`src/rtl/div_pkg.sv`:
```
// div_pkg
// Shared types and constants for the divider request controller.
//   XLEN     : default operand/result width
//   INT_MIN  : most negative XLEN-bit signed value
//   funct3_e : RV32M divide/remainder encodings
//   state_e  : controller states
package div_pkg;

  localparam int XLEN = 32;
  localparam logic [XLEN-1:0] INT_MIN = {1'b1, {(XLEN-1){1'b0}}};

  typedef enum logic [2:0] {
    F3_DIV  = 3'b100,
    F3_DIVU = 3'b101,
    F3_REM  = 3'b110,
    F3_REMU = 3'b111
  } funct3_e;

  typedef enum logic [2:0] {
    S_IDLE,
    S_LAUNCH,
    S_WAIT,
    S_RESP,
    S_DRAIN
  } state_e;

  // DIV and REM interpret their operands as two's complement
  function automatic logic f3_is_signed(input logic [2:0] f3);
    return (f3 == F3_DIV) || (f3 == F3_REM);
  endfunction

endpackage

```
`src/rtl/div_req_ctrl_special_case.sv`:
```
// div_special_case
// Combinational detection of the cases answered without the divider,
// plus the already-selected quotient/remainder for those cases.
//   i_funct3    : request funct3
//   i_rs1/i_rs2 : dividend / divisor
//   o_is_signed : op is DIV or REM
//   o_sel_rem   : op returns the remainder
//   o_illegal   : funct3 is not a divide/remainder encoding
//   o_fast      : illegal, divide-by-zero or signed overflow
//   o_data      : selected result for the fast cases (0 when illegal)
module div_special_case #(
  parameter int XLEN = div_pkg::XLEN
) (
  input  logic [2:0]      i_funct3,
  input  logic [XLEN-1:0] i_rs1,
  input  logic [XLEN-1:0] i_rs2,
  output logic            o_is_signed,
  output logic            o_sel_rem,
  output logic            o_illegal,
  output logic            o_fast,
  output logic [XLEN-1:0] o_data
);
  import div_pkg::*;

  localparam logic [XLEN-1:0] MIN_NEG = {1'b1, {(XLEN-1){1'b0}}};

  logic            w_div_zero;
  logic            w_overflow;
  logic [XLEN-1:0] w_q;
  logic [XLEN-1:0] w_r;

  // Priority matches the architectural results: illegal first, then
  // divide-by-zero (q = all ones, r = dividend), then MIN/-1 overflow
  // (q = MIN, r = 0).
  always_comb begin
    o_illegal   = ~i_funct3[2];
    o_is_signed = f3_is_signed(i_funct3);
    o_sel_rem   = i_funct3[1];
    w_div_zero  = (i_rs2 == '0);
    w_overflow  = o_is_signed && (i_rs1 == MIN_NEG) && (i_rs2 == '1);
    o_fast      = o_illegal | w_div_zero | w_overflow;
    w_q         = '0;
    w_r         = '0;
    if (o_illegal) begin
      w_q = '0;
      w_r = '0;
    end else if (w_div_zero) begin
      w_q = '1;
      w_r = i_rs1;
    end else if (w_overflow) begin
      w_q = MIN_NEG;
      w_r = '0;
    end
    o_data = o_sel_rem ? w_r : w_q;
  end

endmodule

```
`src/rtl/div_req_ctrl.sv`:
```
// div_req_ctrl
// Initiator side of the divider handshake. Accepts DIV/DIVU/REM/REMU from
// EX, answers special cases and repeated operands locally, otherwise
// launches the divider and returns the selected quotient or remainder.
//   clk_i, reset_i              : clock, async active-high reset
//   req_valid_i/req_ready_o     : request handshake (funct3, rs1, rs2, tag)
//   flush_i                     : kill the in-flight op
//   resp_valid_o/resp_ready_i   : response handshake (data, tag, err)
//   div_start_o, div_is_signed_o, div_dividend_o, div_divisor_o : to divider
//   div_quotient_i, div_remainder_i, div_done_i                 : from divider
module div_req_ctrl #(
  parameter int XLEN    = div_pkg::XLEN,
  parameter int TAG_W   = 5,
  parameter int TIMEOUT = 64
) (
  input  logic             clk_i,
  input  logic             reset_i,
  input  logic             req_valid_i,
  output logic             req_ready_o,
  input  logic [2:0]       req_funct3_i,
  input  logic [XLEN-1:0]  req_rs1_i,
  input  logic [XLEN-1:0]  req_rs2_i,
  input  logic [TAG_W-1:0] req_tag_i,
  input  logic             flush_i,
  output logic             resp_valid_o,
  input  logic             resp_ready_i,
  output logic [XLEN-1:0]  resp_data_o,
  output logic [TAG_W-1:0] resp_tag_o,
  output logic             resp_err_o,
  output logic             div_start_o,
  output logic             div_is_signed_o,
  output logic [XLEN-1:0]  div_dividend_o,
  output logic [XLEN-1:0]  div_divisor_o,
  input  logic [XLEN-1:0]  div_quotient_i,
  input  logic [XLEN-1:0]  div_remainder_i,
  input  logic             div_done_i
);
  import div_pkg::*;

  localparam int CW = $clog2(TIMEOUT) + 1;
  localparam logic [CW-1:0] TO_LAST = CW'(TIMEOUT - 1);

  state_e           r_state;
  logic [CW-1:0]    r_count;
  logic [TAG_W-1:0] r_tag;
  logic             r_sel_rem;
  logic             r_cache_valid;
  logic [XLEN-1:0]  r_cache_q;
  logic [XLEN-1:0]  r_cache_r;

  logic             w_sc_signed;
  logic             w_sc_sel_rem;
  logic             w_sc_illegal;
  logic             w_sc_fast;
  logic [XLEN-1:0]  w_sc_data;
  logic             w_accept;
  logic             w_hit;

  div_special_case #(.XLEN(XLEN)) u_special (
    .i_funct3    (req_funct3_i),
    .i_rs1       (req_rs1_i),
    .i_rs2       (req_rs2_i),
    .o_is_signed (w_sc_signed),
    .o_sel_rem   (w_sc_sel_rem),
    .o_illegal   (w_sc_illegal),
    .o_fast      (w_sc_fast),
    .o_data      (w_sc_data)
  );

  // The divider operand registers only change on a launch, so together with
  // r_cache_valid they double as the cache key for the last divider result.
  assign w_accept = (r_state == S_IDLE) && req_valid_i && !flush_i;
  assign w_hit    = r_cache_valid && (req_rs1_i == div_dividend_o) &&
                    (req_rs2_i == div_divisor_o) &&
                    (w_sc_signed == div_is_signed_o);

  // Single FSM with registered outputs. The divider cannot be aborted, so a
  // flush during LAUNCH/WAIT parks in DRAIN until done or timeout.
  always_ff @(posedge clk_i or posedge reset_i) begin
    if (reset_i) begin
      r_state         <= S_IDLE;
      r_count         <= '0;
      r_tag           <= '0;
      r_sel_rem       <= 1'b0;
      r_cache_valid   <= 1'b0;
      r_cache_q       <= '0;
      r_cache_r       <= '0;
      req_ready_o     <= 1'b1;
      resp_valid_o    <= 1'b0;
      resp_data_o     <= '0;
      resp_tag_o      <= '0;
      resp_err_o      <= 1'b0;
      div_start_o     <= 1'b0;
      div_is_signed_o <= 1'b0;
      div_dividend_o  <= '0;
      div_divisor_o   <= '0;
    end else begin
      div_start_o <= 1'b0;
      case (r_state)
        S_IDLE: begin
          if (w_accept) begin
            req_ready_o <= 1'b0;
            r_tag       <= req_tag_i;
            r_sel_rem   <= w_sc_sel_rem;
            if (w_sc_fast) begin
              r_state      <= S_RESP;
              resp_valid_o <= 1'b1;
              resp_data_o  <= w_sc_data;
              resp_err_o   <= w_sc_illegal;
              resp_tag_o   <= req_tag_i;
            end else if (w_hit) begin
              r_state      <= S_RESP;
              resp_valid_o <= 1'b1;
              resp_data_o  <= w_sc_sel_rem ? r_cache_r : r_cache_q;
              resp_err_o   <= 1'b0;
              resp_tag_o   <= req_tag_i;
            end else begin
              r_state         <= S_LAUNCH;
              r_cache_valid   <= 1'b0;
              div_start_o     <= 1'b1;
              div_dividend_o  <= req_rs1_i;
              div_divisor_o   <= req_rs2_i;
              div_is_signed_o <= w_sc_signed;
            end
          end
        end
        S_LAUNCH: begin
          r_count <= '0;
          r_state <= flush_i ? S_DRAIN : S_WAIT;
        end
        S_WAIT: begin
          r_count <= r_count + CW'(1);
          if (flush_i) begin
            // A done or timeout in the flush cycle already ends the op
            if (div_done_i || (r_count == TO_LAST)) begin
              r_state     <= S_IDLE;
              req_ready_o <= 1'b1;
            end else begin
              r_state <= S_DRAIN;
            end
          end else if (div_done_i) begin
            r_state       <= S_RESP;
            r_cache_valid <= 1'b1;
            r_cache_q     <= div_quotient_i;
            r_cache_r     <= div_remainder_i;
            resp_valid_o  <= 1'b1;
            resp_data_o   <= r_sel_rem ? div_remainder_i : div_quotient_i;
            resp_err_o    <= 1'b0;
            resp_tag_o    <= r_tag;
          end else if (r_count == TO_LAST) begin
            r_state      <= S_RESP;
            resp_valid_o <= 1'b1;
            resp_data_o  <= '0;
            resp_err_o   <= 1'b1;
            resp_tag_o   <= r_tag;
          end
        end
        S_RESP: begin
          // Flush drops the response; either way the next cycle is IDLE
          if (flush_i || resp_ready_i) begin
            r_state      <= S_IDLE;
            req_ready_o  <= 1'b1;
            resp_valid_o <= 1'b0;
            resp_data_o  <= '0;
            resp_tag_o   <= '0;
            resp_err_o   <= 1'b0;
          end
        end
        S_DRAIN: begin
          r_count <= r_count + CW'(1);
          if (div_done_i || (r_count >= TO_LAST)) begin
            r_state     <= S_IDLE;
            req_ready_o <= 1'b1;
          end
        end
        default: begin
          r_state     <= S_IDLE;
          req_ready_o <= 1'b1;
        end
      endcase
    end
  end

endmodule

```
`config.mk`:
```
export PLATFORM = asap7
export DESIGN_NAME = div_req_ctrl
export DESIGN_NICKNAME = d
export VERILOG_FILES = /design/src/rtl/div_pkg.sv /design/src/rtl/div_req_ctrl_special_case.sv /design/src/rtl/div_req_ctrl.sv
export SDC_FILE = /design/constraint.sdc
export NUM_CORES = 1
export LEC_CHECK = 0
export BUFFER_PORTS_ARGS = -buffer_cell BUFx2_ASAP7_75t_R
export CORE_ASPECT_RATIO = 0.5
export CORE_UTILIZATION = 53
export CORNER = BC
export CTS_BUF_LIST = BUFx8_ASAP7_75t_R BUFx16f_ASAP7_75t_R
export DETAILED_ROUTE_END_ITERATION = 10
export GPL_TIMING_DRIVEN = 0
export PLACE_DENSITY = 0.76
export SETUP_SLACK_MARGIN = 30.0
export SYNTH_ARGS = -nofsm -noshare
export SYNTH_HDL_FRONTEND = slang
export SYNTH_SLANG_ARGS = --single-unit
```
`constraint.sdc`:
```
# times in ps, capacitances in fF
create_clock -name clk_i -period 1265 [get_ports clk_i]
set_input_delay 63.25 -clock clk_i [delete_from_list [all_inputs] [get_ports clk_i]]
set_output_delay 63.25 -clock clk_i [all_outputs]
set_load 0.5 [all_outputs]
```
==> impl_metrics.yaml, run 1 <==
power:
  p_switching_mw: 0.514
  p_leak_nw: 103
  p_int_mw: 0.963
  swShare: 0.348
  ir_worst_vdd_v: 0.00181
  sequentialPowerShare: 0.322
  p_per_area_nw_per_um2: 7350
  clkPwrFrac: 0.155
  combPwrFrac: 0.523
global_routing:
  grt_max_degree: 61
  grt.overflow.total: 0
  grt_pass1_wl_mm: 7.13
  grt_pass1_vias: 12700
  grt_util_all_layers: 0.148
cells_and_area:
  syn2layout_area_growth_pct: 21.9
  antenna_cells: 0
  fillerInstances: 1608
  finalNetCount: 1829
  regArea_um2: 70.9
  multi_input_area_um2: 78.0
  final_cell_mix: "BUFx2 (307), INVx1 (195), DFFASRHQNx1 (187), TIEHIx1 (187), OA21x2 (182)"
  postLayoutCellArea_um2: 201
  final_common_cell: "BUFx2"
  drive_gt1_frac: 0.374
synthesis:
  synth_seq_area_share: 0.430
  synth_ff_type: "DFFASRHQNx1"
  synthesis.area_um2: 165
  syn_avg_cell_area_um2: 0.134
  synth.ff_latch_count: 187
  async_reset_ff_frac: 1.00
  synth.distinct_cells: 33
  synthCells: 1235
  ys_warn_count: 1
critical_path:
  critPathLaunch: "div_divisor_o[6]"
  worstSetupStartpointType: "register"
  crit_fanout: 10
  worstSetupEndpointType: "register"
  regToRegStartpoint: "div_divisor_o[6]"
  worstPathRequired_ps: 1311
  crit_type: "register to register"
  cp_data_arrival_time_ps: 358
  rr_worst_depth: 10
  r2r_end: "div_divisor_o[8]"
  reg2reg_slack_ps: 953
  cp-endpoint: "div_divisor_o[8]"
run_status:
  status: "finished clean"
floorplan:
  core_area_um2: 302
  ios: 248
  start_util: 0.545
  rows: 45
  die_x_um: 26.9
  die_area_um2: 390
  die_height_um: 14.5
sta:
  fin_ws_ps: 953
  setup_tns_ps: 0
  whs_ps: 9.60
  fmax_mhz: 3200
  fin_crit_ps: 312
  finalSetupViolCount: 0
  slew_headroom: 0.636
  fin_worst_skew_ps: 8.47
  rsz0062_at_grt: "no"
  tightest_slew_ps: 116
  hold_viol: 0
  fin_crit_sh: 0.247
  drv_slew: 0
placed_design:
  io_buffers: 244
  gp_congestion: 0.645
  placed_area_um2: 194
  place_ws_ps: 929
  dp_hpwl_mm: 3.72
job:
  maxCapViolCount: 0
cts:
  cts_tree: "done"
  postCtsSetupBuffers: 0
  clock_sinks: 187
  cts_root_buf: "BUFx8"
  cts_resized: 0
  cts_max_level: 4
  cts.clk_slew.worst_paths_ps: 12
  hold_buffers: 0
  clock_latency_ps: 64
  cts_made_buffers: 17
  cts_buffer_depth: 2
routing:
  vias: 13900
  wl_per_cell_um: 2.67
  drt-initial-drc-count: 341
  via_per_inst: 7.75
  drt_pass1_iterations: 4
  ant_nets: 0
  wirelength_mm: 4.79
  drc: 0
hold_path:
  hold_class: "primary input to async pin"
[per-stage QoR]
| step | util | power [mW] | instances |
|---|---|---|---|
| 3_5_place_dp | 0.643 | 1.25 | 1758 |
| 5_1_grt | 0.665 | 1.52 | 1790 |
| 2_1_floorplan | - | 1.08 | 1421 |
| 3_3_place_gp | 0.640 | 1.24 | 1755 |
| 6_report | 0.665 | 1.48 | 1790 |
| 4_1_cts | 0.665 | 1.47 | 1790 |
[area by class of cell]
class                   instances  area share
multi-input cells             771       0.388
flip-flops and latches        187       0.353
repair buffers                247      0.0933
inverters                     195      0.0426
tie cells                     187      0.0407
plain buffers                  81      0.0368
clock buffers                  19      0.0281
well taps                      90      0.0131
clock inverters                13     0.00464
[state kept, by name, summed over array words and instances, names as in the netlist]
signal           cells
r_state              3
div_start_o          1
resp_valid_o         1
r_count              7
resp_err_o           1
div_is_signed_o      1
div_divisor_o       32
r_cache_q           32
resp_tag_o           5
div_dividend_o      32
r_cache_valid        1
r_tag                5
resp_data_o         32
r_cache_r           32
r_sel_rem            1
req_ready_o          1
[how the worst min path moves through the flow]
stage / endpoint / slack (ps) / cells after the start
3_3_place_gp: r_cache_valid / 42 / 1
6_report: div_divisor_o[25] / 10 / 2
4_1_cts: r_state[1] / 10 / 2
2_1_floorplan: r_cache_valid / 38 / 1
3_5_place_dp: r_cache_valid / 43 / 1
5_1_grt: div_divisor_o[25] / 9 / 2
[power by group through the flow]
stage / logic, mW / clock network (mW) / registers, mW
after floorplan: 0.606 / 0 / 0.474
after global placement: 0.757 / 0 / 0.484
after detailed placement: 0.766 / 0 / 0.480
after CTS: 0.769 / 0.230 / 0.475
after global routing: 0.802 / 0.237 / 0.481
final: 0.772 / 0.229 / 0.476
[critical path: stages, from the launching register on]
cell and delay, ps:
DFFASRHQNx1 46, XNOR2x2 28, OR4x1 28, OR5x1 37, OR4x1 24, OR4x1 37
AND2x4 22, NAND2x2 13, BUFx12f 18, BUFx12f 17, OA21x2 16
[per-layer routing]
metal,track usage,part of all wire,wire length [µm],up-vias
M7,0,0,0,-
M5,0.0529,0.054,257,0
M3,0.287,0.47,2230,1363
M6,0,0,0,0
M1,-,-,-,4862
M4,0.0597,0.17,791,232
M2,0.327,0.31,1510,7407
[cell usage after synthesis (5+ instances only)]
cell type | count | share of area
OR4x1 | 29 | 0.018
BUFx12f | 5 | 0.0080
OR2x2 | 7 | 0.0037
BUFx3 | 7 | 0.0037
XNOR2x2 | 37 | 0.036
OAI22x1 | 8 | 0.0071
OA21x2 | 182 | 0.11
NOR2x1 | 34 | 0.018
BUFx2 | 63 | 0.028
OAI21x1 | 5 | 0.0035
NAND2x1 | 117 | 0.062
OR3x1 | 8 | 0.0042
AND2x2 | 43 | 0.023
AO221x1 | 38 | 0.034
DFFASRHQNx1 | 187 | 0.43
AND3x1 | 40 | 0.021
AO21x1 | 171 | 0.091
BUFx6f | 6 | 0.0053
AND4x1 | 8 | 0.0050
AO22x1 | 17 | 0.014
OR5x1 | 12 | 0.0085
INVx1 | 194 | 0.051
[cell families after synthesis]
| kind of cell | Yosys count | synth area share |
|---|---|---|
| AOI/OAI and AO/OA | 430 | 0.269 |
| xor gates and xnor gates | 37 | 0.0360 |
| and+or+nand+nor | 304 | 0.169 |
| DFF | 187 | 0.430 |
| buffers and inverters | 276 | 0.0966 |
| other | 1 | 0.000265 |
(Power assumes the default switching activity.)
==> run 2, diff against run 1 <==
--- a/config.mk
+++ b/config.mk
@@ -7,7 +7,7 @@
 export LEC_CHECK = 0
 export BUFFER_PORTS_ARGS = -buffer_cell BUFx2_ASAP7_75t_R
 export CORE_ASPECT_RATIO = 0.5
-export CORE_UTILIZATION = 53
+export CORE_UTILIZATION = 51
 export CORNER = BC
 export CTS_BUF_LIST = BUFx8_ASAP7_75t_R BUFx16f_ASAP7_75t_R
 export DETAILED_ROUTE_END_ITERATION = 10
==> constraint.sdc (replaced) <==
# times in ps, capacitances in fF
create_clock -name clk_i -period 280 [get_ports clk_i]
set_input_delay 14 -clock clk_i [delete_from_list [all_inputs] [get_ports clk_i]]
set_output_delay 14 -clock clk_i [all_outputs]
set_load 0.5 [all_outputs]
==> run 2 against run 1 <==
  * The flow now finishes with violations (hold timing, setup timing)
  * Cell area up 18%
  * Sequential cell count unchanged
  * Count of clock-buffer cells in the layout unchanged
  * Hold slack worse by 10 ps
  * Utilization up 9.1 points
  * Sequential share of layout area down 5.5 points
  * First-iteration DRC count up 42%
  * Cell count up 26%
  * Register-to-register slack worse by 970 ps
  * Worst setup slack worse by 970 ps
  * Total power rose to 5.0 times the previous value
  * Combinational power rose to 5.3 times the previous value
  * Critical endpoint is now div_divisor_o[2]
  * Highest routed layer unchanged
==> impl_metrics.yaml, run 2 (same netlist as run 1, synthesis figures left out) <==
routing:
  wl_per_cell_um: 2.47
  wirelength_mm: 5.59
  vias: 16600
  highest_layer: "M5"
  drt_pass1_iterations: 4
  drt-initial-drc-count: 483
  via_per_inst: 7.32
  drc: 0
  wirelength_m2_mm: 1.64
  wl_m4_um: 864
  ant_nets: 0
  m3_length_mm: 2.82
placed_design:
  dp.cells: 1784
  placed_area_um2: 196
  dp_hpwl_mm: 3.78
  gp_congestion: 0.628
  io_buffers: 244
  place_ws_ps: -13.0
job:
  maxCapViolCount: 0
global_routing:
  grt.overflow.total: 0
  grt_max_degree: 61
  grt_pass1_vias: 15100
  grt_pass1_wl_mm: 8.15
  grt_util_all_layers: 0.162
critical_path:
  slowest_stage: "DFFASRHQNx1"
  cp_data_arrival_time_ps: 345
  cp_cell_sequence: "XNOR2x2 > OR4x1 > OR5x1 > OR4x1 > OR4x1 > AND2x4 > NAND2x2 > BUFx12f > BUFx12f > OA21x2"
  worstSetupStartpointType: "register"
  critPathLaunch: "div_dividend_o[13]"
  worstPathRequired_ps: 324
  crit_fanout: 10
  reg2reg_slack_ps: -20
  worst-path-stages: 10
  worstSetupEndpointType: "register"
  r2r_end: "div_divisor_o[2]"
  crit_top_cell: "OR4x1"
  cpPeakStageDelay_ps: 46
  cpLargestDelayFamily: "simple AND/OR/NAND/NOR gates"
  regToRegStartpoint: "div_dividend_o[13]"
  path_buf_inv: 2
  rr_worst_depth: 10
  cp-endpoint: "div_divisor_o[2]"
  crit_type: "register to register"
cts:
  clock_latency_ps: 66
  cts_made_buffers: 17
  cts.clk_slew.worst_paths_ps: 16
  cts_buffer_depth: 2
  cts_max_level: 4
  clock_sinks: 187
  cts_tree: "done"
  cts_root_buf: "BUFx8"
floorplan:
  die_x_um: 27.4
  die_area_um2: 404
  die_height_um: 14.7
  core_area_um2: 315
  start_util: 0.523
  ios: 248
  rows: 46
sta:
  fin_crit_sh: 1.07
  finalSetupViolCount: 107
  setup_tns_ps: -1683
  hold_viol: 1
  fin_worst_skew_ps: 9.65
  fin_crit_ps: 300
  whs_ps: -0.556
  slew_headroom: 0.491
  fmax_mhz: 3330
  fin_ws_ps: -20.4
  drv_slew: 0
  tightest_slew_ps: 163
  rsz0062_at_grt: "yes"
run_status:
  status: "complete, but fails checks"
  violations: "hold timing, setup timing"
power:
  ir_worst_vdd_v: 0.0103
  p_per_area_nw_per_um2: 30900
  p_leak_nw: 128
cells_and_area:
  finalNetCount: 2276
  final_common_cell: "BUFx2"
  finalNonFillerCells: 2263
  postLayoutCellArea_um2: 238
  syn2layout_area_growth_pct: 44.4
  final_cell_mix: "BUFx2 (723), INVx1 (191), DFFASRHQNx1 (187), TIEHIx1 (187), OA21x2 (182)"
  antenna_cells: 0
  fillerInstances: 1424
  drive_gt1_frac: 0.516
hold_path:
  hold_class: "primary input to register"
[run 2: per-layer routing]
layer	track usage	vias to the layer above
M3	0.348	1766
M6	0	0
M1	-	5756
M5	0.0465	0
M4	0.0479	295
M2	0.346	8751
M7	0	-
[run 2: area by class of cell]
type                            count  area [µm²]  share of cell area
Buffer                             81        8.30              0.0348
Clock buffer                       19        5.66              0.0238
Clock inverter                     13        1.33             0.00557
Inverter                          195        8.65              0.0363
Multi-Input combinational cell    771        79.3               0.333
Sequential cell                   187        70.9               0.298
Tap cell                          116        3.38              0.0142
Tie cell                          187        8.18              0.0344
Timing Repair Buffer              694        52.4               0.220
[run 2: repair_timing]
action | CTS | global route
pin swaps | 8 | 3
resized for setup | 42 | 12
cloned | 7 | 0
setup buffers | 11 | 5
setup endpoints to repair | 177 | 142
hold buffers | 368 | 56
endpoints found under the hold margin | 188 | 56
[run 2: metrics by stage]
| stage | utilization | hold WS, ps | power (mW) |
|---|---|---|---|
| after floorplan | - | 18.4 | 4.92 |
| after global placement | 0.617 | 27.6 | 5.64 |
| after detailed placement | 0.621 | 28.5 | 5.68 |
| after CTS | 0.739 | -6.49 | 7.18 |
| after global routing | 0.755 | -2.04 | 7.52 |
| final | 0.755 | -0.556 | 7.35 |
[run 2: report_power, final]
| part | switching [mW] | total, mW | internal, mW |
|---|---|---|---|
| sequential | 0.368 | 2.17 | 1.80 |
| clock | 0.464 | 1.07 | 0.605 |
| combinational | 1.76 | 4.10 | 2.34 |
| total | 2.59 | 7.35 | 4.75 |
[run 2: worst min path at each step]
stage | from | to | slack [ps] | depth (start not counted)
after floorplan | req_rs1_i[27] | div_dividend_o[27] | 18 | 1
after global placement | flush_i | r_state[1] | 28 | 2
after detailed placement | flush_i | r_state[1] | 28 | 2
after CTS | div_quotient_i[5] | r_cache_q[5] | -6 | 4
after global routing | req_rs2_i[13] | div_divisor_o[13] | -2 | 4
final | req_rs2_i[13] | div_divisor_o[13] | -0.6 | 4
[run 2: worst reg2reg max path, stage by stage, from the launching register on]
cell and delay [ps]:
DFFASRHQNx1 46, XNOR2x2 29, OR4x1 29, OR5x1 30
OR4x1 25, OR4x1 36, AND2x4 23, NAND2x2 14
BUFx12f 19, BUFx12f 17, OA21x2 17
